## config.mk

```make
export PLATFORM = ihp-sg13g2
export DESIGN_NAME = fp_normalize_round
export DESIGN_NICKNAME = d
export VERILOG_FILES = /design/src/rtl/fp_normalize_round.sv
export SDC_FILE = /design/constraint.sdc
export NUM_CORES = 1
export LEC_CHECK = 0
export ABC_CLOCK_PERIOD_IN_PS = 2710
export BUFFER_PORTS_ARGS = -buffer_cell sg13g2_buf_1
export CORE_ASPECT_RATIO = 0.6
export CORE_MARGIN = 22
export CORE_UTILIZATION = 30
export CTS_BUF_LIST = sg13g2_buf_8
export CTS_CLUSTER_SIZE = 4
export DETAILED_ROUTE_END_ITERATION = 16
export PLACE_DENSITY_LB_ADDON = 0.2
export SLEW_MARGIN = 20
export SYNTH_ARGS = -nofsm -noshare
export SYNTH_HDL_FRONTEND = slang
export SYNTH_SLANG_ARGS = --single-unit
```

## constraint.sdc

```tcl
create_clock -name clk -period 2.71 [get_ports clk]
set_input_delay 0.542 -clock clk [delete_from_list [all_inputs] [get_ports clk]]
set_output_delay 0.542 -clock clk [all_outputs]
set_load 0.005 [all_outputs]
```

## src/rtl/fp_normalize_round.sv

```systemverilog
// fp_normalize_round: post-add stage of the FP32 adder.
// Takes the raw aligned-mantissa sum and renormalizes it, one bit per cycle.
// Then rounds to nearest-even and packs an IEEE-754 single result.
//
// Handshake: an input transfers on the rising edge where in_valid & in_ready.
// in_ready is high only in IDLE, so the block holds at most one operation.
// The result transfers on the rising edge where out_valid & out_ready.
// While out_valid & !out_ready, result_out and the flags hold steady.
module fp_normalize_round #(
  parameter int EXP_W  = 8,
  parameter int FRAC_W = 23,
  parameter int EXT_W  = 8,
  localparam int MW    = FRAC_W + EXT_W + 2
) (
  input  logic              clk,
  input  logic              reset_n,
  input  logic              in_valid,
  output logic              in_ready,
  input  logic              sign_in,
  input  logic [EXP_W-1:0]  exponent_in,
  input  logic [MW-1:0]     sum_mantissa_in,
  input  logic              sticky_in,
  input  logic              bypass_in,
  input  logic [31:0]       bypass_result_in,
  output logic              out_valid,
  input  logic              out_ready,
  output logic [31:0]       result_out,
  output logic              overflow_out,
  output logic              underflow_out,
  output logic              inexact_out,
  output logic [2:0]        state_dbg
);

  typedef enum logic [2:0] {
    S_IDLE   = 3'd0,
    S_LSHIFT = 3'd1,
    S_RSHIFT = 3'd2,
    S_ROUND  = 3'd3,
    S_PACK   = 3'd4,
    S_DONE   = 3'd5
  } state_t;

  localparam logic [EXP_W-1:0] EXP_ONE = EXP_W'(1);
  localparam logic [EXP_W-1:0] EXP_TWO = EXP_W'(2);
  localparam logic [EXP_W-1:0] EXP_MAX = '1;

  state_t             state;
  logic [MW-1:0]      m;
  logic [EXP_W-1:0]   e;
  logic               s;
  logic               stk;
  logic               rc;    // a round-carry renormalization already happened
  logic               inx;   // inexact captured at round time

  // An exponent of 0 denotes a subnormal operand, which lives at exponent 1.
  logic [EXP_W-1:0]   exp_eff;
  logic [EXP_W-1:0]   e_inc;
  logic               g;
  logic               st;
  logic               lsb;
  logic               up;
  logic [MW-EXT_W-1:0] rnd_hi;
  logic [EXP_W-1:0]   exp_field;

  assign exp_eff   = (exponent_in == '0) ? EXP_ONE : exponent_in;
  assign e_inc     = e + EXP_ONE;
  assign g         = m[EXT_W-1];
  assign st        = (|m[EXT_W-2:0]) | stk;
  assign lsb       = m[EXT_W];
  assign up        = g & (st | lsb);
  assign rnd_hi    = m[MW-1:EXT_W] + {{(MW-EXT_W-1){1'b0}}, up};
  assign exp_field = m[MW-2] ? e : '0;

  assign in_ready  = (state == S_IDLE);
  assign out_valid = (state == S_DONE);
  assign state_dbg = state;

  // Normalize/round/pack state machine; result and flags are registered.
  always_ff @(posedge clk or negedge reset_n) begin
    if (!reset_n) begin
      state         <= S_IDLE;
      m             <= '0;
      e             <= '0;
      s             <= 1'b0;
      stk           <= 1'b0;
      rc            <= 1'b0;
      inx           <= 1'b0;
      result_out    <= '0;
      overflow_out  <= 1'b0;
      underflow_out <= 1'b0;
      inexact_out   <= 1'b0;
    end else begin
      case (state)
        S_IDLE: begin
          if (in_valid) begin
            m             <= sum_mantissa_in;
            e             <= exp_eff;
            s             <= sign_in;
            stk           <= sticky_in;
            rc            <= 1'b0;
            inx           <= 1'b0;
            overflow_out  <= 1'b0;
            underflow_out <= 1'b0;
            inexact_out   <= 1'b0;
            if (bypass_in) begin
              result_out <= bypass_result_in;
              state      <= S_DONE;
            end else if (sum_mantissa_in == '0) begin
              result_out <= {sign_in, 31'b0};
              state      <= S_DONE;
            end else if (sum_mantissa_in[MW-1]) begin
              state <= S_RSHIFT;
            end else if (sum_mantissa_in[MW-2] || exp_eff == EXP_ONE) begin
              // Already normalized, or already at the subnormal floor.
              state <= S_ROUND;
            end else begin
              state <= S_LSHIFT;
            end
          end
        end
        S_LSHIFT: begin
          // Entry guarantees m[MW-2]==0 and e>1, so every cycle here shifts;
          // leave as soon as the shifted value is normalized or e reaches 1.
          m <= m << 1;
          e <= e - EXP_ONE;
          if (m[MW-3] || e == EXP_TWO) state <= S_ROUND;
        end
        S_RSHIFT: begin
          stk <= stk | m[0];
          m   <= m >> 1;
          e   <= e_inc;
          if (e_inc == EXP_MAX) begin
            result_out   <= {s, EXP_MAX, {FRAC_W{1'b0}}};
            overflow_out <= 1'b1;
            inexact_out  <= 1'b1;
            state        <= S_DONE;
          end else if (rc) begin
            state <= S_PACK;
          end else begin
            state <= S_ROUND;
          end
        end
        S_ROUND: begin
          m   <= {rnd_hi, m[EXT_W-1:0]};
          inx <= g | st;
          if (rnd_hi[MW-EXT_W-1]) begin
            rc    <= 1'b1;
            state <= S_RSHIFT;
          end else begin
            state <= S_PACK;
          end
        end
        S_PACK: begin
          result_out    <= {s, exp_field, m[MW-3:EXT_W]};
          underflow_out <= (exp_field == '0);
          inexact_out   <= inx;
          state         <= S_DONE;
        end
        S_DONE: begin
          if (out_ready) state <= S_IDLE;
        end
        default: state <= S_IDLE;
      endcase
    end
  end

endmodule

```

Yosys cells after proc, flatten, opt, wreduce, memory -nomap -nowiden

Cells that the tools add are included.

Eq/ne operators: 14
Reductions and logical operators: 25
Add/sub/neg operators: 3
Mux-type cells: 32
Bitwise operators: 6

Operator list:

| operator                                         | count |
|---|---|
| case mux 33 bit (4 select lines)                 | 1 |
| two-way mux 32 bit                               | 4 |
| case mux 32 bit (3 select lines)                 | 1 |
| logical NOT 33 bit                               | 1 |
| two-way mux 33 bit                               | 1 |
| adder 25 x 1 -> 25 bit                           | 1 |
| two-way mux 3 bit                                | 8 |
| two-way mux 8 bit                                | 3 |
| case mux 8 bit (3 select lines)                  | 1 |
| case mux 3 bit (6 select lines)                  | 1 |
| logical NOT 8 bit                                | 2 |
| AND reduction 3 bit                              | 5 |
| AND reduction 2 bit                              | 6 |
| case mux 1 bit (2 select lines)                  | 5 |
| adder 8 x 1 -> 8 bit, second input constant      | 1 |
| == test 8 x 1 -> 1 bit, second input constant    | 1 |
| == test 8 x 2 -> 1 bit, second input constant    | 1 |
| == test 8 bit, second input constant             | 1 |
| inequality test 2 bit, second input constant     | 4 |
| subtractor 8 x 1 -> 8 bit, second input constant | 1 |
| OR reduction 7 bit                               | 1 |
| == test 3 x 2 -> 1 bit, second input constant    | 2 |
| == test 3 bit, second input constant             | 2 |
| nonzero test 2 bit                               | 3 |
| 14 further kinds                                 | 23 |

Output and inout bits: 40
Register bits: 83
Input bits: 80

Depth between registers and ports, before layout

Gate-level depths: netlist of the first run.

Word-level depth: 10
Depth in mapped cells: 10

Least setup slack after synthesis of the first run

Ideal clock, no wire load.

Path kind: input to register
Start: in sum_mantissa_in[30]
End: reg result_out[23]
Stages: 7
Data arrival time: 1.533 ns
Path slack: 1.059 ns
Required time: 2.592 ns
Cells stage by stage: nor4_1 > nand4_1 > nor4_1 > o21ai_1 > buf_2 > buf_2 > mux2_1

Word-level cells in the longest chain between the ends: 3

RTL lines:

| element                                  | line | text |
|---|---|---|
| start: declaration                       | 21   | `input logic [MW-1:0] sum_mantissa_in,` |
| logical NOT 33 bit                       | 108  | `end else if (sum_mantissa_in == '0) begin` |
| inequality test 3 x 1 -> 1 bit (no line) | n/a  |  |
| AND reduction 4 bit (no line)            | n/a  |  |
| end signal: assignment                   | 106  | `result_out <= bypass_result_in;` |
| end signal: assignment                   | 109  | `result_out <= {sign_in, 31'b0};` |
| end signal: assignment                   | 133  | `result_out <= {s, EXP_MAX, {FRAC_W{1'b0}}};` |
| end: declaration                         | 27   | `output logic [31:0] result_out,` |

No other way between the ends.
A chain may end at the register's enable or synchronous reset.

Final worst setup path of the first run

Start: in sum_mantissa_in[26]
End: reg result_out[18]

The elaborated chain is that of the path after synthesis.

==> results of run 1 <==
==> report_power, final <==
part / internal (uW) / switching (uW)
Combinational: 876 / 1460
Clock: 472 / 363
Sequential: 2450 / 381
Total: 3790 / 2200
==> layer usage <==
metal / share of wire / vias to the layer above / wire length, um / track usage
Metal5: 0.00039 / - / 11 / 0
Metal4: 0.024 / 2 / 672 / 0.00262
Metal3: 0.53 / 105 / 14900 / 0.136
Metal2: 0.45 / 2565 / 12700 / 0.145
Metal1: - / 2905 / - / -
==> final timing paths <==
kind | from | endpoint | slack [ns] | depth (start not counted)
max in group asynchronous | reset_n | e[7] | 1.43 | 3
min in group asynchronous | reset_n | inx | 0.70 | 1
worst max register to register | state_dbg[0] | m[15] | 0.80 | 8
worst max-delay path | sum_mantissa_in[26] | result_out[18] | 0.45 | 9
worst min-delay path | result_out[15] | result_out[15] | 0.28 | 2
worst min register to register | result_out[15] | result_out[15] | 0.28 | 2
==> cell type report <==
class | instances | area (um2) | area share
Clock buffer | 17 | 401 | 0.0358
Multi-Input combinational cell | 517 | 5040 | 0.450
Clock inverter | 13 | 70.8 | 0.00631
Sequential cell | 83 | 4070 | 0.363
Timing Repair Buffer | 208 | 1510 | 0.135
Inverter | 22 | 120 | 0.0107
==> through the flow <==
step | cell area [um2] | utilization | std cells
CTS | 11200 | 0.340 | 860
global placement | 10700 | 0.325 | 830
finish | 11200 | 0.340 | 860
global route | 11200 | 0.340 | 860
detailed placement | 10700 | 0.325 | 830
floorplan | 10100 | - | 705
==> cell usage after synthesis, types with 6 or more instances <==
cell type / count / share of area
a21o_1: 7 / 0.0088
a21oi_1: 39 / 0.035
a221oi_1: 16 / 0.023
a22oi_1: 72 / 0.078
and2_1: 11 / 0.0099
and3_1: 6 / 0.0076
buf_1: 62 / 0.045
buf_2: 12 / 0.011
dfrbpq_1: 83 / 0.40
inv_1: 22 / 0.012
mux2_1: 14 / 0.025
nand2_1: 70 / 0.050
nand2b_1: 12 / 0.011
nand3_1: 44 / 0.040
nand4_1: 14 / 0.015
nor2_1: 51 / 0.037
nor2b_1: 8 / 0.0072
nor3_1: 13 / 0.012
nor4_1: 14 / 0.015
o21ai_1: 97 / 0.087
==> state kept, by name, indices dropped and copies added (netlist names) <==
register,count
m,33
result_out,32
e,8
state_dbg,3
inexact_out,1
inx,1
overflow_out,1
rc,1
s,1
stk,1
underflow_out,1
==> critical path, stage by stage <==
cell and delay, ns:
buf_1 0.06, nor4_1 0.39, nand4_1 0.27, nor4_1 0.38
o21ai_1 0.17, buf_1 0.15, buf_1 0.14, buf_1 0.15
o21ai_1 0.11
==> logic make-up (layout without fill, tap and decap cells) <==
group / count (synthesis) / in the layout / share of synthesized area
compound gates: 231 / 231 / 0.232
xor+xnor: 5 / 5 / 0.00720
buf+inv: 105 / 260 / 0.0962
flops: 83 / 83 / 0.404
mux: 14 / 14 / 0.0252
simple gates: 267 / 267 / 0.236
==> cell usage in the layout (no fill, tap or decap), types with 3 or more instances in the layout <==
cell        n
buf_1     206
o21ai_1    97
dfrbpq_1   83
a22oi_1    72
nand2_1    70
nor2_1     51
nand3_1    44
a21oi_1    39
inv_1      35
buf_8      17
a221oi_1   16
nor4_1     14
nand4_1    14
mux2_1     14
nor3_1     13
nand2b_1   12
and2_1     11
nor2b_1     8
a21o_1      7
and3_1      6
or2_1       5
nand3b_1    5
and4_1      4
xnor2_1     3
==> flow_metrics.tcl, run 1 <==
set metrics [dict create \
    die_area_um2 52200 \
    cp.arrival_ns 2.36 \
    rsz0062_at_grt "false" \
    worst_slew_pin_slew_ns 0.429 \
    die_w_um 281 \
    cts_buffers 17 \
    rows 37 \
    clkLatencyLatePin_ns 0.23 \
    crit_type "in -> reg" \
    leakage_uw 1.39 \
    place_hpwl_um 23000 \
    critPathMaxFanout 8 \
    pre_cts_ws_ns 0.147 \
    nWellTaps 0 \
    setup-tns-final_ns 0 \
    syn_nets 785 \
    postSynthCellCount 705 \
    seq_area_frac_synth 0.404 \
    wl_per_cell_um 32.9 \
    clk_pin_slew_worst_paths_ns 0.03 \
    io_pins 120 \
    hold_path.class "reg -> reg" \
    fin_crit_ns 2.26 \
    finalClockSkew_ns 0.00700 \
    status "complete, but fails checks" \
    ctsHoldBuffers 0 \
    drv_fanout 1 \
    ir_worst_vdd_v 0.00717 \
    power_per_cell_area_nw_per_um2 535 \
    cts_setup_buffers 0 \
    finalSetupViolations 0 \
    grt_antenna_before_repair 0 \
    yosysUniqueCellTypes 34 \
    core_area_um2 33000 \
    cts_max_level 4 \
    syn_area_um2 10100 \
    drt-initial-drc-count 240 \
    drt-vias-per-instance 6.48 \
    worst_slack_ns 0.447 \
    worstSetupEndpointType "flip-flop" \
    diodes 0 \
    power.total_uw 6000 \
    hold_viol_final 0 \
    grt_max_degree 17 \
    drv_slew 0 \
    n_fill_cell 2257 \
    drive_gt1_frac 0.0291 \
    tritoncts "built" \
    grt_pass1_vias 5851 \
    ys.flop_type "dfrbpq_1" \
    nNetsFinal 929 \
    cts-resized-gates 0 \
    worstSetupStartpointType "input pin" \
    clock_path_buffers 2 \
    grt_overflow 0 \
    post-route-drc-count 0 \
    finalCritPeriodShare 0.835 \
    first_pass_iters 4 \
    avgSynthCellArea_um2 14.3 \
    port_buffers 119 \
    fp.dieH_um 186 \
    gp_congestion 0.502 \
    start_util 0.305 \
    grt_usage 0.0707 \
    root_buffer "buf_8" \
    wirelength_um 28300 \
    relSlewSlack 0.829 \
    vias 5577 \
    holdWs_ns 0.282 \
    grt_pass1_wl_um 41400 \
    ant_nets 0 \
    drv_cap 0 \
    yosysWarnings 1 \
    syn2layout_area_growth_pct 11.3 \
    fmax_ghz 0.442 \
    yosys_register_bits 83 \
    cp.required_ns 2.81 \
    violations "max-fanout violations" \
    cts_sinks 83 \
]
Power figures use the tool's default switching activity.
==> run 2, diff against run 1 <==
--- a/config.mk
+++ b/config.mk
@@ -5,7 +5,8 @@
 export SDC_FILE = /design/constraint.sdc
 export NUM_CORES = 1
 export LEC_CHECK = 0
-export ABC_CLOCK_PERIOD_IN_PS = 2710
+export ABC_AREA = 1
+export ABC_CLOCK_PERIOD_IN_PS = 2100
 export BUFFER_PORTS_ARGS = -buffer_cell sg13g2_buf_1
 export CORE_ASPECT_RATIO = 0.6
 export CORE_MARGIN = 22
==> constraint.sdc (replaced) <==
create_clock -name clk -period 2.1 [get_ports clk]
set_input_delay 0.42 -clock clk [delete_from_list [all_inputs] [get_ports clk]]
set_output_delay 0.42 -clock clk [all_outputs]
set_load 0.005 [all_outputs]
==> run 2 against run 1 <==
Net effect: the run still ends with max-fanout violations unresolved; die area decreased by 6.0%; routed wire length decreased by 2.7%; utilization increased by 3.2 points; sequential cell count unchanged; clock-buffer cell count unchanged; via count decreased by 3.9%; first-iteration DRC count decreased by 19%; register-to-register slack got worse by 0.58 ns; worst hold slack improved by 0.011 ns; synthesized area decreased by 7.4%; non-clock buffer count increased by 3; critical path type is now reg -> reg; global-route usage increased by 0.41 points.
==> flow_metrics.tcl, run 2 <==
set metrics [dict create \
    yosysTopAreaCell "dfrbpq_1" \
    grt_usage 0.0747 \
    place_hpwl_um 22700 \
    drive_gt1_frac 0.0465 \
    reg_top3 "m x33, result_out x32, e x8" \
    synth_most_common_cell "nor2_1" \
    cp.arrival_ns 1.99 \
    syn_area_um2 9330 \
    wirelength_um 27600 \
    relSlewSlack 0.821 \
    synth_xor_area_frac 0.00311 \
    min_to "overflow_out" \
    yosys_register_bits 83 \
    drv_cap 0 \
    rr_startpoint "m[7]" \
    dp.cells 851 \
    ir_worst_vdd_v 0.0217 \
    power_frac_seq 0.446 \
    synth_comb_area_leader "simple AND/OR/NAND/NOR gates" \
    cts_buffers 17 \
    drv_slew 0 \
    final_area_um2 11200 \
    status "complete, but fails checks" \
    grt_max_degree 17 \
    worst_slew_pin_slew_ns 0.448 \
    drt-vias-per-instance 6.08 \
    nNetsFinal 951 \
    crit_type "reg -> reg" \
    ys.flop_type "dfrbpq_1" \
    p_sw_uw 2830 \
    finalSetupViolations 0 \
    grt_pass1_vias 5847 \
    share_comb_of_total_power 0.419 \
    fin_crit_ns 1.88 \
    grt_pass1_wl_um 41100 \
    synth_compound_gate_area_share 0.159 \
    internal_power_uw 5130 \
    drv_fanout 1 \
    ant_nets 0 \
    clkLatencyLatePin_ns 0.23 \
    finalClockSkew_ns 0.00566 \
    drt-initial-drc-count 195 \
    holdWs_ns 0.292 \
    avgSynthCellArea_um2 13.7 \
    min-delay-start "overflow_out" \
    core_area_um2 30100 \
    hold_depth 2 \
    cts_max_level 4 \
    root_buffer "buf_8" \
    power_per_cell_area_nw_per_um2 712 \
    post-route-drc-count 0 \
    start_util 0.310 \
    diodes 0 \
    postSynthCellCount 680 \
    clk_pin_slew_worst_paths_ns 0.03 \
    tritoncts "built" \
    r2r_cells 14 \
    synthTopCellsByArea "dfrbpq_1, nor2_1, nand3_1, a21oi_1, nand2_1" \
    worstSetupStartpointType "flip-flop" \
    grt_overflow 0 \
    rows 35 \
    seq_area_frac_synth 0.436 \
    port_buffers 119 \
    synthSimpleGateAreaFrac 0.282 \
    die_w_um 272 \
    worst_slack_ns 0.216 \
    worstSetupEndpointType "flip-flop" \
    instances_no_fill 882 \
    largest_reg_flops 33 \
    switching_share 0.355 \
    leakage_uw 1.21 \
    wl_per_cell_um 31.2 \
    nWellTaps 0 \
    hold_path.class "reg -> reg" \
    yosysTopAreaCellShare 0.436 \
    finalCritPeriodShare 0.897 \
    cp.required_ns 2.21 \
    hold_viol_final 0 \
    layout.cells.most_common "buf_1" \
    pre_cts_ws_ns -0.134 \
    first_pass_iters 4 \
    muxShareOfSynthArea 0.0467 \
    final_cell_mix "buf_1, nor2_1, dfrbpq_1, inv_1, nand2_1" \
    yosysUniqueCellTypes 25 \
    r2r_end "m[30]" \
    clockPowerShare 0.135 \
    yosys-top-cells-count "nor2_1, dfrbpq_1, nand2_1, inv_1, nand3_1" \
    syn_nets 760 \
    ff2ff_setup_slack_ns 0.22 \
    cts_sinks 83 \
    die_area_um2 49100 \
    critPathMaxFanout 4 \
    fmax_ghz 0.531 \
    io_pins 120 \
    yosysWarnings 1 \
    place_area_um2 10700 \
    syn2layout_area_growth_pct 19.8 \
    vias 5362 \
    gp_congestion 0.540 \
    clock_path_buffers 2 \
    grt_antenna_before_repair 0 \
    fp.dieH_um 181 \
    regMostFlops "m" \
    violations "max-fanout violations" \
]
-- run 2: cell types whose count changed after synthesis, sizes merged, moves of 19 or more --
| cell | previous run | this run |
|---|---|---|
| o21ai | 97 | 46 |
| a22oi | 72 | 31 |
| a21oi | 39 | 58 |
| nor2 | 52 | 98 |
| inv | 22 | 71 |
| buf | 83 | 39 |
-- run 2: kinds of logic after synthesis --
logic type | Yosys count
DFF | 83
AOI/OAI and AO/OA | 149
xor gates and xnor gates | 2
and+or+nand+nor | 312
buffers and inverters | 110
muxes | 24
-- run 2: power groups by stage --
stage	registers (uW)	logic, uW	clock network (uW)
4_1_cts	3540	3340	1090
2_1_floorplan	3470	2030	0
3_3_place_gp	3560	3330	0
5_1_grt	3600	3740	1150
3_5_place_dp	3550	3330	0
6_report	3550	3330	1080
-- run 2: metrics by stage --
stage           util  TNS [ns]  power (uW)
2_1_floorplan      -         0        5510
3_3_place_gp   0.355     -4.18        6900
3_5_place_dp   0.355     -3.07        6880
4_1_cts        0.371         0        7970
5_1_grt        0.371   -0.0127        8490
6_report       0.371         0        7960
-- run 2: worst max-delay path by stage --
stage                     slack, ns  cells after the start              to           startpoint
after floorplan                0.24                     12    state_dbg[1]                 m[9]
after global placement        -0.15                     12  result_out[25]  sum_mantissa_in[14]
after detailed placement      -0.13                     12  result_out[24]  sum_mantissa_in[13]
after CTS                      0.15                     12  result_out[24]  sum_mantissa_in[13]
after global routing          -0.01                     14           m[30]                 m[7]
final                          0.22                     14           m[30]                 m[7]
-- run 2: layout make-up --
cell class	instances	area, um2
fill	2032	18900
clock buffer	17	401
multi-input combinational	487	4600
timing repair buffer	211	1650
sequential	83	4070
inverter	71	394
clock inverter	13	70.8
-- run 2: layer usage --
| metal | part of all wire | wire length, um | global-route usage |
|---|---|---|---|
| Metal3 | 0.55 | 15300 | 0.150 |
| Metal5 | 0 | 0 | 0 |
| Metal2 | 0.43 | 12000 | 0.147 |
| Metal4 | 0.012 | 317 | 0 |
-- run 2: worst max-delay path, stage by stage (launching register included) --
cell	delay (ns)
dfrbpq_1	0.21
nand2_2	0.10
nor3_2	0.09
nand4_1	0.15
nor3_2	0.12
nand4_1	0.17
nor3_2	0.14
nand4_1	0.13
buf_2	0.11
nor3_2	0.09
buf_1	0.13
nand2b_1	0.09
nand2_1	0.04
nand3b_1	0.11
a22oi_1	0.08
-- run 2: what timing repair did --
action / in CTS / in global routing
hold buffers: 0 / 0
endpoints found under the setup margin: 0 / 15
gates resized for setup: 0 / 2
hold endpoints to repair: 0 / 0
setup buffers: 0 / 1
